This design was run with modified .lib files in place of the original ASAP7 PDK's. Gate delays, capacitances and power were changed (see the excerpt below), so these are not the results of the original ASAP7. The PDK's .lef, .gds and wire RC files are unchanged.

--- src/rtl/instr_fetch_stage.sv ---
// instr_fetch_stage: owns the fetch PC, issues word requests to instruction
// memory over req/gnt/rvalid, and pairs each returned word with its PC in a
// small prefetch FIFO whose head is presented to the IF/ID register.
// Optional build macro: FETCH_PERF_EN adds perf_fetched / perf_stall counters.
module instr_fetch_stage #(
    parameter logic [31:0] RESET_PC        = 32'h0000_0000,
    parameter int          FIFO_DEPTH      = 2,
    parameter int          MAX_OUTSTANDING = 2
) (
    input  logic        clk,
    input  logic        reset_n,
    input  logic        stall,
    input  logic        redirect_valid,
    input  logic [31:0] redirect_pc,
    output logic        imem_req,
    output logic [31:0] imem_addr,
    input  logic        imem_gnt,
    input  logic        imem_rvalid,
    input  logic [31:0] imem_rdata,
    output logic        f_valid,
    output logic [31:0] f_instr,
    output logic [31:0] f_pc
`ifdef FETCH_PERF_EN
    ,
    output logic [31:0] perf_fetched,
    output logic [31:0] perf_stall
`endif
);
    localparam int FPW        = $clog2(FIFO_DEPTH);
    localparam int FCW        = $clog2(FIFO_DEPTH + 1);
    localparam int QPW        = (MAX_OUTSTANDING > 1) ? $clog2(MAX_OUTSTANDING) : 1;
    localparam int QCW        = $clog2(MAX_OUTSTANDING + 1);
    localparam int PEND_SLOTS = 1 << QPW;
    // Back-to-back redirects can stack killed requests beyond one window of
    // outstanding ones, so the kill counter gets some headroom.
    localparam int KCW        = QCW + 3;

    logic [31:0]    pc_q;
    logic [31:0]    fifo_instr [FIFO_DEPTH];
    logic [31:0]    fifo_pc    [FIFO_DEPTH];
    logic [FPW-1:0] fifo_rd;
    logic [FPW-1:0] fifo_wr;
    logic [FCW-1:0] fifo_count;
    logic [31:0]    pend_pc    [PEND_SLOTS];
    logic [QPW-1:0] pend_rd;
    logic [QPW-1:0] pend_wr;
    logic [QCW-1:0] outstanding;
    logic [KCW-1:0] kill_cnt;

    logic           handshake;
    logic           accept;
    logic           pop;
    logic           in_flight;
    logic [KCW-1:0] kill_redirect;
    logic           unused_rpc_lsb;

    assign unused_rpc_lsb = ^redirect_pc[1:0];

    // Issue credit, response acceptance and FIFO head presentation.
    always_comb begin
        imem_req  = reset_n && !redirect_valid
                  && ((32'(fifo_count) + 32'(outstanding)) < 32'(FIFO_DEPTH))
                  && (32'(outstanding) < 32'(MAX_OUTSTANDING));
        imem_addr = pc_q;
        handshake = imem_req && imem_gnt;
        in_flight = (kill_cnt != '0) || (outstanding != '0);
        // A response is ours only when nothing killed is still ahead of it.
        accept    = imem_rvalid && !redirect_valid && (kill_cnt == '0)
                  && (outstanding != '0);
        f_valid   = (fifo_count != '0);
        pop       = f_valid && !stall && !redirect_valid;
        // Everything still in flight becomes junk on a redirect, except a
        // response landing in the same cycle, which is dropped right here.
        kill_redirect = kill_cnt + KCW'(outstanding)
                      - KCW'(imem_rvalid && in_flight);
        f_instr   = '0;
        f_pc      = '0;
        if (f_valid) begin
            f_instr = fifo_instr[fifo_rd];
            f_pc    = fifo_pc[fifo_rd];
        end
    end

    // PC, pending-PC queue pointers and kill counter.
    always_ff @(posedge clk or negedge reset_n) begin
        if (!reset_n) begin
            pc_q        <= RESET_PC;
            pend_rd     <= '0;
            pend_wr     <= '0;
            outstanding <= '0;
            kill_cnt    <= '0;
        end else if (redirect_valid) begin
            pc_q        <= {redirect_pc[31:2], 2'b00};
            pend_rd     <= '0;
            pend_wr     <= '0;
            outstanding <= '0;
            kill_cnt    <= kill_redirect;
        end else begin
            if (handshake) begin
                pc_q    <= pc_q + 32'd4;
                pend_wr <= pend_wr + 1'b1;
            end
            if (accept) begin
                pend_rd <= pend_rd + 1'b1;
            end
            outstanding <= outstanding + QCW'(handshake) - QCW'(accept);
            if (imem_rvalid && (kill_cnt != '0)) begin
                kill_cnt <= kill_cnt - 1'b1;
            end
        end
    end

    // Remember the address of every accepted request until its word returns.
    always_ff @(posedge clk) begin
        if (handshake) begin
            pend_pc[pend_wr] <= pc_q;
        end
    end

    // Prefetch FIFO occupancy and pointers; a redirect flushes it.
    always_ff @(posedge clk or negedge reset_n) begin
        if (!reset_n) begin
            fifo_rd    <= '0;
            fifo_wr    <= '0;
            fifo_count <= '0;
        end else if (redirect_valid) begin
            fifo_rd    <= '0;
            fifo_wr    <= '0;
            fifo_count <= '0;
        end else begin
            if (accept) begin
                fifo_wr <= fifo_wr + 1'b1;
            end
            if (pop) begin
                fifo_rd <= fifo_rd + 1'b1;
            end
            fifo_count <= fifo_count + FCW'(accept) - FCW'(pop);
        end
    end

    // FIFO payload: returned word paired with the oldest pending PC.
    always_ff @(posedge clk) begin
        if (accept) begin
            fifo_instr[fifo_wr] <= imem_rdata;
            fifo_pc[fifo_wr]    <= pend_pc[pend_rd];
        end
    end

`ifdef FETCH_PERF_EN
    // Delivered-instruction and decode-stall counters, frozen on redirect.
    always_ff @(posedge clk or negedge reset_n) begin
        if (!reset_n) begin
            perf_fetched <= '0;
            perf_stall   <= '0;
        end else if (!redirect_valid) begin
            if (pop) begin
                perf_fetched <= perf_fetched + 32'd1;
            end
            if (f_valid && stall) begin
                perf_stall <= perf_stall + 32'd1;
            end
        end
    end
`endif

`ifndef SYNTHESIS
    // A response with nothing issued and nothing to kill has no owner.
    stray_rvalid: assert property (@(posedge clk) disable iff (!reset_n)
        !(imem_rvalid && (outstanding == '0) && (kill_cnt == '0)));
`endif

endmodule

--- config.mk ---
export PLATFORM = asap7
export DESIGN_NAME = instr_fetch_stage
export DESIGN_NICKNAME = d
export VERILOG_FILES = /design/src/rtl/instr_fetch_stage.sv
export SDC_FILE = /design/constraint.sdc
export NUM_CORES = 1
export LEC_CHECK = 0
export BUFFER_PORTS_ARGS = -buffer_cell BUFx2_ASAP7_75t_R
export CAP_MARGIN = 20
export CORE_ASPECT_RATIO = 0.9
export CORE_UTILIZATION = 30
export CORNER = TC
export DETAILED_ROUTE_END_ITERATION = 16
export PLACE_DENSITY = 0.46
export SLEW_MARGIN = 20
export SYNTH_ARGS = -nofsm -noshare
export SYNTH_HDL_FRONTEND = slang
export SYNTH_SLANG_ARGS = --single-unit
export TC_NLDM_LIB_FILES = /design/modified/asap7sc7p5t_AO_RVT_TT_nldm_211120.lib /design/modified/asap7sc7p5t_INVBUF_RVT_TT_nldm_220122.lib /design/modified/asap7sc7p5t_OA_RVT_TT_nldm_211120.lib /design/modified/asap7sc7p5t_SIMPLE_RVT_TT_nldm_211120.lib /design/modified/asap7sc7p5t_SEQ_RVT_TT_nldm_220123.lib
--- constraint.sdc ---
# times in ps, capacitances in fF
create_clock -name clk -period 865 [get_ports clk]
set_clock_uncertainty 5 [all_clocks]
set_input_delay 0 -clock clk [delete_from_list [all_inputs] [get_ports clk]]
set_output_delay 0 -clock clk [all_outputs]
set_load 5 [all_outputs]
--- asap7_excerpts/config.mk ---
# From asap7/config.mk (excerpt)
# The design's config.mk overrides what is set with ?=.
export DONT_USE_CELLS          = *x1p*_ASAP7* *xp*_ASAP7*
export DONT_USE_CELLS          += SDF* ICG*
export IO_PLACER_H             ?= M4
export IO_PLACER_V             ?= M5
export PLACE_DENSITY ?= 0.60
export MIN_ROUTING_LAYER       ?= M2
export MIN_CLK_ROUTING_LAYER   ?= M4
export MAX_ROUTING_LAYER       ?= M7
--- asap7_excerpts/tech.lef ---
# From asap7/lef/asap7_tech_1x_201209.lef (excerpt)
LAYER M1
  TYPE ROUTING ;
  DIRECTION VERTICAL ;
  PITCH 0.036 ;
  WIDTH 0.018 ;
END M1
LAYER M2
  TYPE ROUTING ;
  DIRECTION HORIZONTAL ;
  WIDTH 0.018 ;
  PITCH 0.045 0.036 ;
END M2
LAYER M3
  TYPE ROUTING ;
  DIRECTION VERTICAL ;
  PITCH 0.036 ;
  WIDTH 0.018 ;
END M3
LAYER M4
  TYPE ROUTING ;
  DIRECTION HORIZONTAL ;
  PITCH 0.048 ;
  WIDTH 0.024 ;
END M4
LAYER M5
  TYPE ROUTING ;
  DIRECTION VERTICAL ;
  PITCH 0.048 ;
  WIDTH 0.024 ;
END M5
LAYER M6
  TYPE ROUTING ;
  DIRECTION HORIZONTAL ;
  PITCH 0.064 ;
  WIDTH 0.032 ;
END M6
LAYER M7
  TYPE ROUTING ;
  DIRECTION VERTICAL ;
  PITCH 0.064 ;
  WIDTH 0.032 ;
  TYPE ROUTING ;
  DIRECTION VERTICAL ;
END M7
# From asap7/lef/asap7sc7p5t_28_R_1x_220121a.lef (excerpt)
SITE asap7sc7p5t
  CLASS CORE ;
  SIZE 0.054 BY 0.270 ;
END asap7sc7p5t
--- asap7_excerpts/setRC.tcl ---
# From asap7/setRC.tcl (excerpt)
# Resistance in kohm and capacitance in fF, per um of wire. Final timing uses extracted values instead.
set_layer_rc -layer M2 -resistance 4.62311E-02 -capacitance 1.84542E-01
set_layer_rc -layer M3 -resistance 3.63251E-02 -capacitance 1.53955E-01
set_layer_rc -layer M4 -resistance 2.03083E-02 -capacitance 1.89434E-01
set_layer_rc -layer M5 -resistance 1.93005E-02 -capacitance 1.71593E-01
set_layer_rc -layer M6 -resistance 1.18619E-02 -capacitance 1.76146E-01
set_layer_rc -layer M7 -resistance 1.25311E-02 -capacitance 1.47030E-01
set_wire_rc -signal -resistance 3.23151E-02 -capacitance 1.73323E-01
set_wire_rc -clock -resistance 5.13971E-02 -capacitance 1.44549E-01
--- asap7_excerpts/modified/cells.lib ---
/* modified .lib (not the original values) */
/* Excerpt of the modified library that the flow read. It holds, for a selection of cell families,
   the type with the most total area after synthesis of the first run. It also covers part of the
   worst setup path after layout of the first run. Delay tables are given for some arcs of that
   path, cut to the rows and columns near its slews and loads. Where several tables fit an arc's
   edges, the slowest sets its delay; tables that set no delay on this path are left out. Further
   tables are examples, with their first few index points only. All files have the units and
   conditions of the first. Other cells, attributes and tables are omitted. */
/* /design/modified/asap7sc7p5t_AO_RVT_TT_nldm_211120.lib (modified) */
library (asap7sc7p5t_AO_RVT_TT_nldm_211120) {
  delay_model : table_lookup;
  capacitive_load_unit (1,ff);
  leakage_power_unit : "1pW";
  time_unit : "1ps";
  voltage_unit : "1V";
  input_threshold_pct_fall : 50;
  input_threshold_pct_rise : 50;
  nom_voltage : 0.7;
  output_threshold_pct_fall : 50;
  output_threshold_pct_rise : 50;
  slew_lower_threshold_pct_fall : 10;
  slew_lower_threshold_pct_rise : 10;
  slew_upper_threshold_pct_fall : 90;
  slew_upper_threshold_pct_rise : 90;
  lu_table_template (delay_template_7x7_x1) {
    variable_1 : input_net_transition;
    variable_2 : total_output_net_capacitance;
  }
  power_lut_template (power_template_7x7_x1) {
    variable_1 : input_transition_time;
    variable_2 : total_output_net_capacitance;
  }
  cell (AO21x1_ASAP7_75t_R) {
    area : 0.08748;
    leakage_power () {
      value : 81.2931;
    }
    pin (Y) {
      direction : output;
      function : "(A1 * A2) + (B)";
      timing () {
        related_pin : "B";
        timing_sense : positive_unate;
        timing_type : combinational;
        when : "(!A1 * A2)";
        cell_fall (delay_template_7x7_x1) {
          index_1 ("10, 20");
          index_2 ("0.72, 1.44, 2.88");
          values ( \
            "16.3232, 18.5813, 22.4763", \
            "18.2169, 20.46, 24.3614" \
          );
        }
      }
      internal_power () {
        related_pin : "B";
        when : "(!A1 * !A2)";
        rise_power (power_template_7x7_x1) {
          index_1 ("5, 10, 20");
          index_2 ("0.72, 1.44");
          values ( \
            "0.134426, 0.139818", \
            "0.128893, 0.13398", \
            "0.123472, 0.127759" \
          );
        }
      }
    }
    pin (A1) {
      direction : input;
      capacitance : 0.461501;
    }
    pin (A2) {
      direction : input;
      capacitance : 0.473117;
    }
    pin (B) {
      direction : input;
      capacitance : 0.473712;
    }
  }
}
/* /design/modified/asap7sc7p5t_INVBUF_RVT_TT_nldm_220122.lib (modified) */
library (asap7sc7p5t_INVBUF_RVT_TT_nldm_211120) {
  lu_table_template (delay_template_7x7_x1) {
    variable_1 : input_net_transition;
    variable_2 : total_output_net_capacitance;
  }
  cell (BUFx2_ASAP7_75t_R) {
    area : 0.0729;
    leakage_power () {
      value : 96.8625;
    }
    pin (Y) {
      direction : output;
      function : "A";
      timing () {
        related_pin : "A";
        timing_sense : positive_unate;
        timing_type : combinational;
        cell_fall (delay_template_7x7_x1) {
          index_1 ("5, 10, 20");
          index_2 ("1.44, 2.88");
          values ( \
            "10.3426, 12.0499", \
            "11.2864, 13.0058", \
            "13.3472, 15.0187" \
          );
        }
      }
    }
    pin (A) {
      direction : input;
      capacitance : 0.480851;
    }
  }
  cell (INVx1_ASAP7_75t_R) {
    area : 0.04374;
    leakage_power () {
      value : 64.9717;
    }
    pin (Y) {
      direction : output;
      function : "!A";
      timing () {
        related_pin : "A";
        timing_sense : negative_unate;
        timing_type : combinational;
        cell_rise (delay_template_7x7_x1) {
          index_1 ("5, 10");
          index_2 ("0.72, 1.44, 2.88");
          values ( \
            "5.38758, 7.67618, 12.1489", \
            "6.7855, 9.0604, 13.5041" \
          );
        }
      }
    }
    pin (A) {
      direction : input;
      capacitance : 0.545537;
    }
  }
}
/* /design/modified/asap7sc7p5t_OA_RVT_TT_nldm_211120.lib (modified) */
library (asap7sc7p5t_OA_RVT_TT_nldm_211120) {
  lu_table_template (delay_template_7x7_x1) {
    variable_1 : input_net_transition;
    variable_2 : total_output_net_capacitance;
  }
  power_lut_template (power_template_7x7_x1) {
    variable_1 : input_transition_time;
    variable_2 : total_output_net_capacitance;
  }
  cell (OA211x2_ASAP7_75t_R) {
    area : 0.11664;
    leakage_power () {
      value : 205.98;
    }
    pin (Y) {
      direction : output;
      function : "(A1 * B * C) + (A2 * B * C)";
      timing () {
        related_pin : "A1";
        timing_sense : positive_unate;
        timing_type : combinational;
        cell_rise (delay_template_7x7_x1) {
          index_1 ("5, 10");
          index_2 ("1.44, 2.88, 5.76");
          values ( \
            "18.2344, 21.1364, 25.9814", \
            "19.2111, 22.1166, 26.9559" \
          );
        }
      }
      internal_power () {
        related_pin : "C";
        when : "(!A1 * A2 * B)";
        rise_power (power_template_7x7_x1) {
          index_1 ("5, 10");
          index_2 ("1.44, 2.88");
          values ( \
            "0.228064, 0.235555", \
            "0.225675, 0.233335" \
          );
        }
      }
    }
    pin (A1) {
      direction : input;
      capacitance : 0.463687;
    }
    pin (A2) {
      direction : input;
      capacitance : 0.491063;
    }
    pin (B) {
      direction : input;
      capacitance : 0.374121;
    }
    pin (C) {
      direction : input;
      capacitance : 0.384231;
    }
  }
}
/* /design/modified/asap7sc7p5t_SIMPLE_RVT_TT_nldm_211120.lib (modified) */
library (asap7sc7p5t_SIMPLE_RVT_TT_nldm_211120) {
  lu_table_template (delay_template_7x7_x1) {
    variable_1 : input_net_transition;
    variable_2 : total_output_net_capacitance;
  }
  cell (AND3x1_ASAP7_75t_R) {
    area : 0.08748;
    leakage_power () {
      value : 88.6688;
    }
    pin (Y) {
      direction : output;
      function : "(A * B * C)";
    }
    pin (A) {
      direction : input;
      capacitance : 0.595653;
    }
    pin (B) {
      direction : input;
      capacitance : 0.558545;
    }
    pin (C) {
      direction : input;
      capacitance : 0.557813;
    }
  }
  cell (AND4x1_ASAP7_75t_R) {
    area : 0.10206;
    pin (Y) {
      direction : output;
      function : "(A * B * C * D)";
      timing () {
        related_pin : "A";
        timing_sense : positive_unate;
        timing_type : combinational;
        cell_rise (delay_template_7x7_x1) {
          index_1 ("20, 40, 80");
          index_2 ("1.44, 2.88");
          values ( \
            "28.4712, 34.2629", \
            "32.8194, 38.6155", \
            "38.8088, 44.7351" \
          );
        }
      }
    }
    pin (A) {
      direction : input;
      capacitance : 0.600566;
    }
    pin (B) {
      direction : input;
      capacitance : 0.558046;
    }
    pin (C) {
      direction : input;
      capacitance : 0.554797;
    }
    pin (D) {
      direction : input;
      capacitance : 0.573457;
    }
  }
  cell (AND5x2_ASAP7_75t_R) {
    area : 0.2916;
    pin (Y) {
      direction : output;
      function : "(A * B * C * D * E)";
      timing () {
        related_pin : "D";
        timing_sense : positive_unate;
        timing_type : combinational;
        cell_rise (delay_template_7x7_x1) {
          index_1 ("20, 40");
          index_2 ("11.52, 23.04, 46.08");
          values ( \
            "54.7238, 74.4522, 112.552", \
            "57.6818, 77.4041, 115.505" \
          );
        }
      }
    }
    pin (A) {
      direction : input;
      capacitance : 1.00739;
    }
    pin (B) {
      direction : input;
      capacitance : 0.958461;
    }
    pin (C) {
      direction : input;
      capacitance : 0.987596;
    }
    pin (D) {
      direction : input;
      capacitance : 0.957094;
    }
    pin (E) {
      direction : input;
      capacitance : 0.944283;
    }
  }
  cell (FAx1_ASAP7_75t_R) {
    area : 0.20412;
    leakage_power () {
      value : 186.726;
    }
    pin (CON) {
      direction : output;
      function : "(!A * !B) + (!A * !CI) + (!B * !CI)";
      timing () {
        related_pin : "A";
        timing_sense : negative_unate;
        timing_type : combinational;
        cell_rise (delay_template_7x7_x1) {
          index_1 ("5, 10, 20");
          index_2 ("0.72, 1.44, 2.88");
          values ( \
            "19.0407, 24.6262, 35.7362", \
            "20.6267, 26.2656, 37.3619", \
            "23.4647, 29.0965, 40.237" \
          );
        }
      }
    }
    pin (SN) {
      direction : output;
      function : "(A * B * !CI) + (A * !B * CI) + (!A * B * CI) + (!A * !B * !CI)";
    }
    pin (A) {
      direction : input;
      capacitance : 2.00966;
    }
    pin (B) {
      direction : input;
      capacitance : 2.19638;
    }
    pin (CI) {
      direction : input;
      capacitance : 1.64391;
    }
  }
  cell (NAND2x1_ASAP7_75t_R) {
    area : 0.08748;
    leakage_power () {
      value : 94.8849;
    }
    pin (Y) {
      direction : output;
      function : "(!A) + (!B)";
      timing () {
        related_pin : "A";
        timing_sense : negative_unate;
        timing_type : combinational;
        cell_rise (delay_template_7x7_x1) {
          index_1 ("5, 10");
          index_2 ("0.72, 1.44, 2.88");
          values ( \
            "6.33003, 8.13819, 11.6649", \
            "7.37642, 9.24394, 12.7589" \
          );
        }
      }
    }
    pin (A) {
      direction : input;
      capacitance : 0.861459;
    }
    pin (B) {
      direction : input;
      capacitance : 0.861588;
    }
  }
  cell (NOR2x1_ASAP7_75t_R) {
    area : 0.08748;
    leakage_power () {
      value : 62.3677;
    }
    pin (Y) {
      direction : output;
      function : "(!A * !B)";
      timing () {
        related_pin : "B";
        timing_sense : negative_unate;
        timing_type : combinational;
        cell_fall (delay_template_7x7_x1) {
          index_1 ("80, 160");
          index_2 ("0.72, 1.44");
          values ( \
            "14.5356, 18.6916", \
            "19.4221, 25.093" \
          );
        }
      }
    }
    pin (A) {
      direction : input;
      capacitance : 0.871183;
    }
    pin (B) {
      direction : input;
      capacitance : 0.884947;
    }
  }
  cell (OR3x1_ASAP7_75t_R) {
    area : 0.08748;
    leakage_power () {
      value : 97.7986;
    }
    pin (Y) {
      direction : output;
      function : "(A) + (B) + (C)";
      timing () {
        related_pin : "A";
        timing_sense : positive_unate;
        timing_type : combinational;
        cell_rise (delay_template_7x7_x1) {
          index_1 ("5, 10, 20");
          index_2 ("0.72, 1.44, 2.88");
          values ( \
            "10.3777, 12.7647, 17.3009", \
            "11.6847, 14.0672, 18.6106", \
            "13.9272, 16.3155, 20.8639" \
          );
        }
      }
    }
    pin (A) {
      direction : input;
      capacitance : 0.603339;
    }
    pin (B) {
      direction : input;
      capacitance : 0.564123;
    }
    pin (C) {
      direction : input;
      capacitance : 0.564415;
    }
  }
  cell (TIEHIx1_ASAP7_75t_R) {
    area : 0.04374;
    leakage_power () {
      value : 0.692698;
    }
    pin (H) {
      direction : output;
      function : "1";
    }
  }
  cell (XNOR2x2_ASAP7_75t_R) {
    area : 0.16038;
    leakage_power () {
      value : 241.268;
    }
    pin (Y) {
      direction : output;
      function : "(A * B) + (!A * !B)";
      timing () {
        related_pin : "A";
        timing_sense : positive_unate;
        timing_type : combinational;
        when : "B";
        cell_rise (delay_template_7x7_x1) {
          index_1 ("5, 10, 20");
          index_2 ("1.44, 2.88");
          values ( \
            "21.8972, 25.5927", \
            "23.0518, 26.7467", \
            "25.2998, 28.9825" \
          );
        }
      }
    }
    pin (A) {
      direction : input;
      capacitance : 0.84621;
    }
    pin (B) {
      direction : input;
      capacitance : 0.818103;
    }
  }
}
/* /design/modified/asap7sc7p5t_SEQ_RVT_TT_nldm_220123.lib (modified) */
library (asap7sc7p5t_SEQ_RVT_TT_nldm_220123) {
  lu_table_template (delay_template_7x7) {
    variable_1 : input_net_transition;
    variable_2 : total_output_net_capacitance;
  }
  power_lut_template (passive_power_template_7x1) {
    variable_1 : input_transition_time;
  }
  cell (DFFASRHQNx1_ASAP7_75t_R) {
    area : 0.37908;
    pin (QN) {
      direction : output;
      function : "IQN";
      timing () {
        related_pin : "CLK";
        timing_sense : non_unate;
        timing_type : rising_edge;
        cell_rise (delay_template_7x7) {
          index_1 ("5, 10");
          index_2 ("2.88, 5.76, 11.52");
          values ( \
            "46.1511, 56.1672, 73.4048", \
            "47.3786, 57.3953, 74.6331" \
          );
        }
      }
    }
    pin (CLK) {
      direction : input;
      capacitance : 0.351803;
    }
    pin (D) {
      direction : input;
      capacitance : 0.426876;
    }
    pin (RESETN) {
      direction : input;
      capacitance : 0.56224;
    }
    pin (SETN) {
      direction : input;
      capacitance : 0.820382;
    }
    ff (IQN,IQNN) {
      clear : "!SETN";
      clocked_on : "CLK";
      next_state : "!D";
      preset : "!RESETN";
    }
  }
  cell (DFFHQNx1_ASAP7_75t_R) {
    area : 0.2916;
    leakage_power () {
      value : 222.845;
    }
    pin (QN) {
      direction : output;
      function : "IQN";
    }
    pin (CLK) {
      direction : input;
      capacitance : 0.360799;
      internal_power () {
        when : "(!D * !QN)";
        fall_power (passive_power_template_7x1) {
          index_1 ("5, 10");
          values ( \
            "1.15915, 1.15222" \
          );
        }
      }
    }
    pin (D) {
      direction : input;
      capacitance : 0.424705;
    }
    ff (IQN,IQNN) {
      clocked_on : "CLK";
      next_state : "!D";
    }
  }
}
# results with the modified .lib
# Use of the excerpt's cells after synthesis of the first run
# synth_cell_usage
cell	n	total_area_um2
DFFHQNx1	184	53.654
DFFASRHQNx1	43	16.300
OA211x2	126	14.697
AO21x1	164	14.347
NAND2x1	164	14.347
BUFx2	167	12.174
INVx1	174	7.611
AND3x1	43	3.762
NOR2x1	43	3.762
OR3x1	24	2.100
XNOR2x2	8	1.283
AND4x1	6	0.612
FAx1	2	0.408
AND5x2	1	0.292
TIEHIx1	1	0.044
types not in the excerpt (21)	163	17.671
total	1313	163.063

# Cell delays on the worst setup path of the routed design of the first run
# Extracted parasitics: loads include the wires, and delays are computed at the effective capacitance, not at the whole load.
# layout_launch
path_kind	register to register
launch_clk_at_ps	44.3
# layout_path_arcs
cell	pins	edges	wire_delay_in_ps	in_slew_ps	output_load_fF	cell_delay_ps	t_out_ps
DFFASRHQNx1	CLK to QN	rise to rise	0.0	8.3	4.71	52.8	97.1
AND4x1	A to Y	rise to rise	1.0	41.1	2.59	37.5	135.6
AND5x2	D to Y	rise to rise	0.4	26.2	36.13	94.1	230.0
AND2x2	B to Y	rise to rise	2.4	147.2	37.11	91.4	323.9
BUFx3	A to Y	rise to rise	2.2	152.6	36.35	41.8	367.9
NOR2x1	B to Y	rise to fall	16.6	85.2	0.74	14.9	399.5
AO21x1	B to Y	fall to fall	0.1	15.8	0.64	17.2	416.7
BUFx2	A to Y	fall to fall	0.1	8.2	0.51	9.8	426.6
# layout_path_end
arrival_time_ps	426.6
t_required_ps	900.7
slack_ps	474.1

# results with the modified .lib
==> results of run 1 <==
-- sequential cells by signal (all words and copies together), names as in the netlist --
name and count:
fifo_pc 60, pend_wr 1, kill_cnt 5, pend_pc 60, fifo_count 2, outstanding 2, imem_addr 30, fifo_wr 1
fifo_rd 1, pend_rd 1, fifo_instr 64
-- kinds of logic (layout without fill, tap and decap cells) --
family	Yosys count	in the layout
other	2	47
and+or+nand+nor	329	329
xor gates and xnor gates	9	9
adders and majority gates	2	2
DFF	227	227
buffers and inverters	345	652
AOI/OAI and AO/OA	399	399
-- synth_stat cells --
master	instances	area, sq um
FAx1	2	0.4082
AO32x1	12	1.400
TIEHIx1	1	0.04374
NOR2x1	43	3.762
INVx3	1	0.07290
OA211x2	126	14.70
OA21x2	69	7.042
XNOR2x1	1	0.1750
NAND2x1	164	14.35
OA33x2	1	0.1458
AOI21x1	6	0.6998
DFFASRHQNx1	43	16.30
OR3x1	24	2.100
BUFx2	167	12.17
BUFx3	3	0.2624
AO222x2	2	0.3499
INVx1	174	7.611
NAND3x1	1	0.1604
AND3x1	43	3.762
DFFHQNx1	184	53.65
XNOR2x2	8	1.283
OR4x1	11	1.123
OR5x1	5	0.5832
TIELOx1	1	0.04374
AO221x1	9	1.312
OAI21x1	3	0.3499
AND5x2	1	0.2916
AND4x1	6	0.6124
OR2x2	13	1.137
AND5x1	2	0.2333
AO22x1	3	0.3937
AO21x1	164	14.35
AOI211x1	2	0.3499
NOR3x1	2	0.3208
AND2x2	14	1.225
AOI22x1	2	0.2916
-- metrics by stage --
stage,cells,util
3_5_place_dp,1521,0.3169
2_1_floorplan,1358,-
6_report,1827,0.3655
3_3_place_gp,1521,0.3169
5_1_grt,1827,0.3655
4_1_cts,1827,0.3655
-- placed cells by master, fill, tap and decap left out, types with 6 or more instances in the layout --
cell type    synthesis  layout
AO221x1              9       9
INVx3                1       6
XNOR2x2              8       8
OR4x1               11      11
DFFASRHQNx1         43      43
AND2x2              14      14
AO21x1             164     164
AND3x1              43      43
TIEHIx1              1      43
OA21x2              69      69
AO32x1              12      12
OR2x2               13      13
NAND2x1            164     164
NOR2x1              43      43
AOI21x1              6       6
BUFx16f              0      12
DFFHQNx1           184     184
AND4x1               6       6
BUFx3                3      10
BUFx2              167     443
OR3x1               24      24
INVx1              174     174
OA211x2            126     126
-- power groups by stage --
stage	combinational [mW]	sequential (mW)	clock [mW]
final	0.230	0.804	0.326
after floorplan	0.158	0.810	0
after global placement	0.179	0.816	0
after CTS	0.230	0.806	0.331
after global routing	0.241	0.807	0.339
after detailed placement	0.180	0.816	0
-- critical path, delay by kind of cell (launching register included) --
family | cells | cell delay, ps
AO/OA/AOI/OAI | 1 | 17
flip-flops | 1 | 53
buffers and inverters | 2 | 52
AND/OR/NAND/NOR | 4 | 238
-- layer usage --
layer  GRT usage  up-vias  part of all wire
M1             -     4943                 -
M2        0.1833     6980              0.45
M3        0.1434      472              0.45
M4       0.01708      114             0.065
M5       0.01672        0             0.036
M6             0        0                 0
M7             0        -                 0
-- how the worst min path moves through the flow --
stage          cells past startpoint                        end            start
2_1_floorplan                      0    fifo_count[0]$_DFF_PN0_          reset_n
3_3_place_gp                       3  imem_addr[29]$_DFFE_PN0P_  redirect_pc[29]
3_5_place_dp                       3  imem_addr[29]$_DFFE_PN0P_  redirect_pc[29]
4_1_cts                            6  imem_addr[25]$_DFFE_PN0P_  redirect_pc[25]
5_1_grt                            6  imem_addr[26]$_DFFE_PN0P_  redirect_pc[26]
6_report                           6  imem_addr[26]$_DFFE_PN0P_  redirect_pc[26]
-- area by class of cell --
type | count | area, sq um | share of cell area
Timing Repair Buffer | 451 | 33.02 | 0.1685
Inverter | 175 | 7.684 | 0.03921
Tie cell | 47 | 2.056 | 0.01049
Clock buffer | 19 | 4.870 | 0.02485
Multi-Input combinational cell | 739 | 72.90 | 0.3720
Sequential cell | 227 | 69.95 | 0.3569
Clock inverter | 7 | 0.7727 | 0.003943
Tap cell | 162 | 4.724 | 0.02410
==> results.md, run 1 <==
- Worst R2R Start: kill_cnt[0]$_DFFE_PN0P_
- Die area: about 640 sq um
- Fraction of layout instances using a drive strength above 1: 0.4276
- M3 WL post-DR: approximately 1.8 mm
- Endpoint class of the critical path: flop
- Initial core utilization: 0.3041
- Combinational power share: 0.169
- CP startpoint: kill_cnt[0]$_DFFE_PN0P_
- Post-route DRC violation count: 0
- Setup crit end: fifo_instr[0][12]$_DFFE_PP_
- Simple-gate portion of the synthesized area: 0.1819
- Final instance area: roughly 200 sq um
- Row cnt: 81
- Mean Syn Cell Area: approximately 0.12 sq um
- Final setup TNS: 0 ps
- Reg2reg setup slack: approximately 470 ps
- Post-synth cell types: 36
- Max stage delay cell, worst path: AND5x2
- Largest family of logic cells by synthesized area: compound AO/OA/AOI/OAI gates
- Core area: ~540 sq um
- Starting DRT DRC Count: 228
- WS Path Type: flop to flop
- WP data arrival: between 400 and 500 ps
- Required time of the critical path: around 900 ps
- CP max stage delay: around 94 ps
- Antenna cell count: 0
- Unrepaired setup endpoints after global routing: no
- Yosys reg bits: 227
- Ys Warns: 1
- Post_cts resized: 0
- Clk Latency, worst-skew pair: ~45 ps
- Normalized max-slew margin: 0.4470
- Max VDD drop: roughly 0.0021 V
- H-tree depth: 1
- Switching share of power: 0.1550
- Hold_buf cts: between 200 and 300
- Routed length on M4: between 200 and 300 um
- FF-to-FF End: fifo_instr[0][12]$_DFFE_PP_
- Worst Max-Slew Pin Slew: ~180 ps
- CP Launch Type: flop
- Critical Path Fanout Max: 47
- Fillers: 2,794
- Total GRT Usage: 0.07375
- Post-CTS Setup Inserts: 0
- Fin Hold WS: around 2.1 ps
- Status: complete, no violations
- Fin crit share: 0.4519
- Root Driver: BUFx8
- Vias in the first global route: roughly 12k
- Cells after synthesis: roughly 1.3k
- Fin. max-slew vios: 0
- Pwr dens: 6942 nW/um^2
- CTS Sinks: around 230
- Worst slack at placement: ~470 ps
- Port Buffers: between 150 and 200
- Wire per inst: around 2.2 um
- Post-synthesis xor/xnor area fraction: 0.008941
- Final hold viol count: 0
- Detailed Place HPWL: 2.503 mm
- Cell Area, Synth: between 150 and 200 sq um
- Drt pass-1 iters: 3
- Seq/Total Area, Yosys: 0.4290
- Fmax: between 2000 and 3000 MHz
- Post-synthesis compound-gate area fraction: 0.2538
- Largest net degree at the start of global routing: 79
- M2 Wirelength: around 1.8 mm
- Final WL: ~4 mm
- Pleak: between 150 and 200 nW
- Die Width: about 27 um
- Max-cap violations: 0
- CP Cell Sequence: AND4x1, AND5x2, AND2x2, BUFx3, NOR2x1, AO21x1, BUFx2
- Total grt overflow: 0
- IO Pins: ~170
- First-pass GRT wire length: 6.121 mm
- Final Wtd Congestion: between 0.5 and 0.6
- Synthesis-to-layout area growth: 20.19%
- Fin worst setup slack: roughly 470 ps
- CTS tree: done
- Total power: between 1 and 1.5 mW
- Worst reg-to-reg path cell count: 7
- Adder and majority gate portion of the synthesized area: 0.002504
- Clock power frac: 0.240
- Tmin final: roughly 400 ps
- Final net count: roughly 1.7k
- Share of power burned in registers: 0.591
- CTS Buf Count: 15
- Hold Path Class: primary input to flop
- Via count: ~13k
- Die Ht: approximately 24 um
- Clk buf depth: 3
- Via density: 6.847
- P_int: 1.149 mW
- P_sw: 0.2108 mW
- Clock transition at the registers of the reported paths: approximately 9.0 ps
- Placed instance area: between 150 and 200 sq um
- Routed Antenna Nets: 0
- Final setup vio count: 0
(Power assumes the default switching activity.)
==> inputs of run 2 (changes only) <==
clock period = 390 ps   (was 865 ps; I/O delays follow)
# results with the modified .lib
==> run 2 against run 1 <==
Compared with the run above: die area unchanged; clock power increased by 130%; design area increased by 0.35%; via count decreased by 1.6%; largest power group unchanged; highest routed layer unchanged.
==> results.md, run 2 (synthesis gave the netlist of run 1 again) <==
- Row cnt: 81 (unchanged)
- First-pass GRT wire length: 6.158 mm (+0.60%)
- Unrepaired setup endpoints after global routing: no
- Critical Path Fanout Max: 6 (-87%)
- Die Width: 26.58 um (unchanged)
- Core area: 536.2 sq um (unchanged)
- Port Buffers: 161 (unchanged)
- FF+latch area: 69.95 sq um (unchanged)
- Clock transition at the registers of the reported paths: 9 ps (about the same)
- CTS Buf Count: 15 (unchanged)
- Tmin final: 315.0 ps (-75.94 ps)
- Total grt overflow: 0 (unchanged)
- Switching share of power: 0.1496 (-0.005360)
- Total GRT Usage: 0.07425 (+0.0005003)
- Fillers: 2,777 (-0.61%)
- CP max stage delay: 52 ps (-42 ps)
- Antenna cell count: 0 (unchanged)
- Commonest non-fill, non-tap cell in the layout: BUFx2
- Fin Hold WS: 0.3479 ps (-1.781 ps)
- Worst Max-Slew Pin Slew: 153.1 ps (-23.89 ps)
- Die area: 640.9 sq um (unchanged)
- Placed instance area: 170.6 sq um (+0.39%)
- Final Util: 0.3668 (+0.001278)
- Hold Path Class: primary input to asynchronous set/reset pin
- Endpoint class of the critical path: flop
- Final setup vio count: 0 (unchanged)
- Drt pass-1 iters: 4 (+1)
- H-tree depth: 1 (unchanged)
- Status: complete, no violations
- WP data arrival: 340 ps (-87 ps)
- Largest registers: fifo_instr: 64 flops, fifo_pc: 60 flops, pend_pc: 60 flops
- Die Ht: 24.12 um (unchanged)
- P_int: 2.599 mW (+130%)
- Post-route DRC violation count: 0 (unchanged)
- WS Path Type: flop to flop
- Final Wtd Congestion: 0.5246 (-1.7%)
- Pleak: 168.0 nW (+0.70%)
- P_sw: 0.4573 mW (+120%)
- Largest register FFs: 64 (unchanged)
- Fraction of layout instances using a drive strength above 1: 0.4283 (+0.0006867)
- Post-Place Cells: 1,526 (+0.33%)
- Final hold viol count: 0 (unchanged)
- CTS Sinks: 227 (unchanged)
- Final net count: 1,730 (+0.12%)
- Clk buf depth: 3 (unchanged)
- Most flops, register: fifo_instr
- Fmax: 3175 MHz (+24%)
- Root Driver: BUFx8
- Largest net degree at the start of global routing: 91 (+15%)
- Multi-input gate area: 72.90 sq um (unchanged)
- Combinational power share: 0.167 (-0.002)
- Pwr dens: 15,540 nW/um^2 (+120%)
- Normalized max-slew margin: 0.5216 (+0.07465)
- Final setup TNS: 0 ps (unchanged)
- IO Pins: 168 (unchanged)
- Starting DRT DRC Count: 237 (+3.9%)
- Detailed Place HPWL: 2.509 mm (+0.25%)
- Fin. max-slew vios: 0 (unchanged)
- Clk Latency, worst-skew pair: 46 ps (about the same)
- Max stage delay cell, worst path: DFFASRHQNx1
- Vias in the first global route: 11.58k (-0.82%)
- CTS tree: done
- Required time of the critical path: 415 ps (-486 ps)
- Via density: 6.733 (-1.7%)
- Via count: 12.31k (-1.6%)
- Max VDD drop: 0.004668 V (+130%)
- Post-route insts no fill: 1,829 (+0.11%)
- CP Launch Type: flop
- Clock power frac: 0.250 (+0.010)
- Final WL: 4.005 mm (-0.47%)
- Wire per inst: 2.190 um (-0.58%)
- CP Cell Sequence: AND4x1, AOI21x1, AO21x1, NAND2x1, AOI21x1, FAx1, FAx1, AND3x1, AO221x1, XNOR2x2
- Initial core utilization: 0.3041 (unchanged)
- Final instance area: 196.7 sq um (+0.35%)
- Max-cap violations: 0 (unchanged)
- Post-CTS Setup Inserts: 0 (unchanged)
- Routed Antenna Nets: 0 (unchanged)
- Fin crit share: 0.8077 (+0.3557)
- Commonest non-fill, non-tap cells in the layout: BUFx2 (443), DFFHQNx1 (184), INVx1 (174), NAND2x1 (164), AO21x1 (164)
- Share of power burned in registers: 0.584 (-0.007)
- Synthesis-to-layout area growth: 20.61%
run 2: cell types whose count changed in the layout (fill, tap and decap cells not counted), sizes merged:
cell,change
BUF,+7
INV,-5
run 2: through the flow:
| step | total power [mW] | worst slack (ps) |
|---|---|---|
| detailed placement | 2.208 | 76.57 |
| finish | 3.057 | 75.01 |
| global placement | 2.208 | 76.99 |
| floorplan | 2.148 | 92.57 |
| CTS | 3.072 | 75.26 |
| global route | 3.118 | 61.49 |
run 2: per-layer routing:
| layer | vias up | GRT usage | wire, um |
|---|---|---|---|
| M7 | - | 0 | 0 |
| M6 | 0 | 0 | 0 |
| M5 | 0 | 0.01547 | 129 |
| M4 | 113 | 0.01811 | 254 |
| M3 | 459 | 0.1467 | 1849 |
| M2 | 6794 | 0.1819 | 1771 |
| M1 | 4948 | - | - |
run 2: worst paths after layout:
kind | startpoint | to | slack, ps | depth (start not counted)
worst min-delay path | reset_n | kill_cnt[2]$_DFFE_PN0P_ | 0.3 | 5
max in group asynchronous | reset_n | imem_addr[9]$_DFFE_PN0P_ | 350 | 5
min in group clk | imem_gnt | outstanding[0]$_DFF_PN0_ | 2 | 5
worst max-delay path | kill_cnt[0]$_DFFE_PN0P_ | kill_cnt[3]$_DFFE_PN0P_ | 75 | 10
worst min register to register | pend_pc[0][19]$_DFFE_PP_ | pend_pc[0][19]$_DFFE_PP_ | 38 | 2
worst max register to register | kill_cnt[0]$_DFFE_PN0P_ | kill_cnt[3]$_DFFE_PN0P_ | 75 | 10
run 2: power by group through the flow:
stage                     Clock (mW)  Sequential [mW]  Combinational, mW
after global placement             0             1.81              0.399
final                          0.763             1.78              0.510
after floorplan                    0             1.80              0.351
after CTS                      0.775             1.79              0.510
after global routing           0.795             1.79              0.535
after detailed placement           0             1.81              0.400
run 2: critical path: cells and delay by family (launching register included):
kind | cells | cell delay [ps]
adder cells (fa/ha/maj) | 2 | 77
AO/OA/AOI/OAI | 4 | 68
AND/OR/NAND/NOR | 3 | 70
XOR/XNOR | 1 | 27
flip-flops | 1 | 52
run 2: cell type report:
type,count,area share
well taps,162,0.02402
multi-input cells,739,0.3707
flip-flops and latches,227,0.3557
clock buffers,24,0.02795
clock inverters,2,0.001927
repair buffers,453,0.1702
inverters,175,0.03907
tie cells,47,0.01045
run 2: what timing repair did:
action,4_1_cts,5_1_grt
hold buffers,276,1
gates resized for setup,0,0
endpoints found under the hold margin,144,1
setup endpoints to repair,0,0
==> inputs of run 3 (changes only) <==
clock period = 310 ps   (was 390 ps; I/O delays follow)
# results with the modified .lib
==> run 3 against run 2 <==
Compared with the run above: die area is the same; fmax is 10% higher; routed wire length grew 0.87%; via count increased by 2.0%; combinational power is 34% higher; cell count is 1.3% higher; hold slack improved by 0.94 ps; sequential cell count is the same; register-to-register slack got worse by 51 ps; non-clock buffer count is 24 higher; clock power increased by 35%; setup slack worse by 51 ps; largest cell class unchanged.
==> results.md, run 3 (synthesis gave the netlist of run 1 again) <==
- Core area: 536.2 sq um (unchanged)
- Pleak: 171.4 nW (+2.0%)
- Share of power burned in registers: 0.567 (-0.017)
- Row cnt: 81 (unchanged)
- Wire per inst: 2.180 um (-0.43%)
- CTS Buf Count: 15 (unchanged)
- Max stage delay cell, worst path: DFFASRHQNx1
- Commonest non-fill, non-tap cell in the layout: BUFx2
- Combinational power share: 0.173 (+0.006)
- Final net count: 1,754 (+1.4%)
- Final WL: 4.040 mm (+0.87%)
- Clk Latency, worst-skew pair: 46 ps (about the same)
- P_int: 3.362 mW (+29%)
- Largest net degree at the start of global routing: 60 (-34%)
- Status: complete, no violations
- CTS Sinks: 227 (unchanged)
- Buf+Inv Stages, Crit Path: 1 (+1)
- Fin worst setup slack: 23.62 ps (-51.38 ps)
- H-tree depth: 1 (unchanged)
- Root Driver: BUFx8
- CP Cell Sequence: AND4x1, AOI21x1, AO21x1, NAND2x1, AOI21x1, FAx1, BUFx3, FAx1, AND3x1, AO221x1, XNOR2x2
- Post-Place Cells: 1,542 (+1.0%)
- Required time of the critical path: 338 ps (-77 ps)
- Fraction of layout instances using a drive strength above 1: 0.4364 (+0.008114)
- Max VDD drop: 0.006681 V (+43%)
- Antenna cell count: 0 (unchanged)
- Crit path max-delay family: compound AO/OA/AOI/OAI gates
- Clock transition at the registers of the reported paths: 10 ps (about the same)
- Final setup TNS: 0 ps (unchanged)
- Total power: 3.949 mW (+29%)
- Final Wtd Congestion: 0.5270 (+0.46%)
- Normalized max-slew margin: 0.6782 (+0.1566)
- Detailed Place HPWL: 2.619 mm (+4.4%)
- Fin crit share: 0.9238 (+0.1161)
- Starting DRT DRC Count: 215 (-9.3%)
- Final hold viol count: 0 (unchanged)
- Die Ht: 24.12 um (unchanged)
- Max-cap violations: 0 (unchanged)
- CP max stage delay: 47 ps (-5 ps)
- Pwr dens: 19,810 nW/um^2 (+27%)
- Routed Antenna Nets: 0 (unchanged)
- Worst slack at placement: 1.636 ps (-74.94 ps)
- Switching share of power: 0.1486 (-0.0009799)
- Clock power frac: 0.261 (+0.011)
- Initial core utilization: 0.3041 (unchanged)
- Worst Max-Slew Pin Slew: 103.0 ps (-50.10 ps)
- Fmax: 3492 MHz (+10%)
- P_sw: 0.5869 mW (+28%)
- Total grt overflow: 0 (unchanged)
- Port Buffers: 161 (unchanged)
- Via count: 12.56k (+2.0%)
- Post_cts resized: 0 (unchanged)
- Post-route insts no fill: 1,853 (+1.3%)
- Total GRT Usage: 0.07418 (about the same)
- WS Path Type: flop to flop
- Largest registers: fifo_instr: 64 flops, fifo_pc: 60 flops, pend_pc: 60 flops
- WP data arrival: 314 ps (-26 ps)
- Unrepaired setup endpoints after global routing: no
- Final setup vio count: 0 (unchanged)
- Die area: 640.9 sq um (unchanged)
- Synthesis-to-layout area growth: 22.25%
- Vias in the first global route: 11.75k (+1.5%)
- Clk buf depth: 3 (unchanged)
- Placed instance area: 172.2 sq um (+0.92%)
- Fin. max-slew vios: 0 (unchanged)
- Die Width: 26.58 um (unchanged)
- CP Launch Type: flop
- Endpoint class of the critical path: flop
- Fillers: 2,808 (+1.1%)
- Tmin final: 286.4 ps (-28.62 ps)
- Largest register FFs: 64 (unchanged)
- Final instance area: 199.3 sq um (+1.4%)
- Most flops, register: fifo_instr
- First-pass GRT wire length: 6.158 mm (unchanged)
- Via density: 6.779 (+0.69%)
- Drt pass-1 iters: 4 (unchanged)
- IO Pins: 168 (unchanged)
- Critical Path Fanout Max: 5 (-1)
- Commonest non-fill, non-tap cells in the layout: BUFx2 (445), DFFHQNx1 (184), INVx1 (174), NAND2x1 (164), AO21x1 (164)
- Hold Path Class: primary input to flop
- CTS tree: done
- Post-route DRC violation count: 0 (unchanged)
==> run 3: cell count changes in the layout (fill, tap and decap cells not counted), sizes merged <==
| cell | change |
|---|---|
| BUF | +23 |
| INV | +1 |
==> run 3: layout make-up <==
cell class	count	area (sq um)	share of cell area
Inverter	175	7.684	0.03855
Timing Repair Buffer	477	35.66	0.1789
Clock buffer	23	5.905	0.02962
Sequential cell	227	69.95	0.3509
Multi-Input combinational cell	739	72.90	0.3657
Clock inverter	3	0.4520	0.002267
Tie cell	47	2.056	0.01031
Tap cell	162	4.724	0.02370
==> run 3: tightest hold or removal path, delay by kind of cell <==
kind                   cells  cell delay, ps
AOI/OAI and AO/OA          1              23
buffers and inverters      3              30
and+or+nand+nor            1               7
==> run 3: worst paths after layout <==
path,start,endpoint,slack [ps],depth (start not counted)
setup / recovery,kill_cnt[3]$_DFFE_PN0P_,kill_cnt[3]$_DFFE_PN0P_,24,11
hold / removal,redirect_valid,fifo_count[1]$_DFF_PN0_,1,5
setup reg to reg,kill_cnt[3]$_DFFE_PN0P_,kill_cnt[3]$_DFFE_PN0P_,24,11
hold reg to reg,imem_addr[31]$_DFFE_PN0P_,pend_pc[1][31]$_DFFE_PP_,36,2
max in group asynchronous,reset_n,imem_addr[31]$_DFFE_PN0P_,273,5
min in group asynchronous,reset_n,fifo_count[1]$_DFF_PN0_,2,5
==> run 3: metrics by stage <==
| step | util | hold slack, ps |
|---|---|---|
| 3_3_place_gp | 0.3211 | 6.574 |
| 5_1_grt | 0.3718 | 0.5567 |
| 3_5_place_dp | 0.3211 | 6.638 |
| 2_1_floorplan | - | -20.03 |
| 6_report | 0.3718 | 1.288 |
| 4_1_cts | 0.3715 | 0.06033 |
==> run 3: power by group through the flow <==
| stage | Combinational (mW) | Sequential, mW | Clock [mW] |
|---|---|---|---|
| after global routing | 0.715 | 2.24 | 1.06 |
| after detailed placement | 0.531 | 2.27 | 0 |
| after floorplan | 0.442 | 2.26 | 0 |
| after global placement | 0.529 | 2.27 | 0 |
| final | 0.682 | 2.24 | 1.03 |
| after CTS | 0.673 | 2.24 | 1.04 |
==> run 3: metal layers <==
metal	wire length (um)	part of all wire	up-vias	global-route usage
M7	0	0	-	0
M6	0	0	0	0
M5	120	0.030	0	0.01453
M4	225	0.056	112	0.01618
M3	1865	0.46	480	0.1466
M2	1829	0.45	6974	0.1842
M1	-	-	4996	-
==> run 3: what timing repair did <==
action	4_1_cts	5_1_grt
setup endpoints to repair	0	1
endpoints found under the hold margin	146	0
setup buffers	0	2
hold buffers	283	0
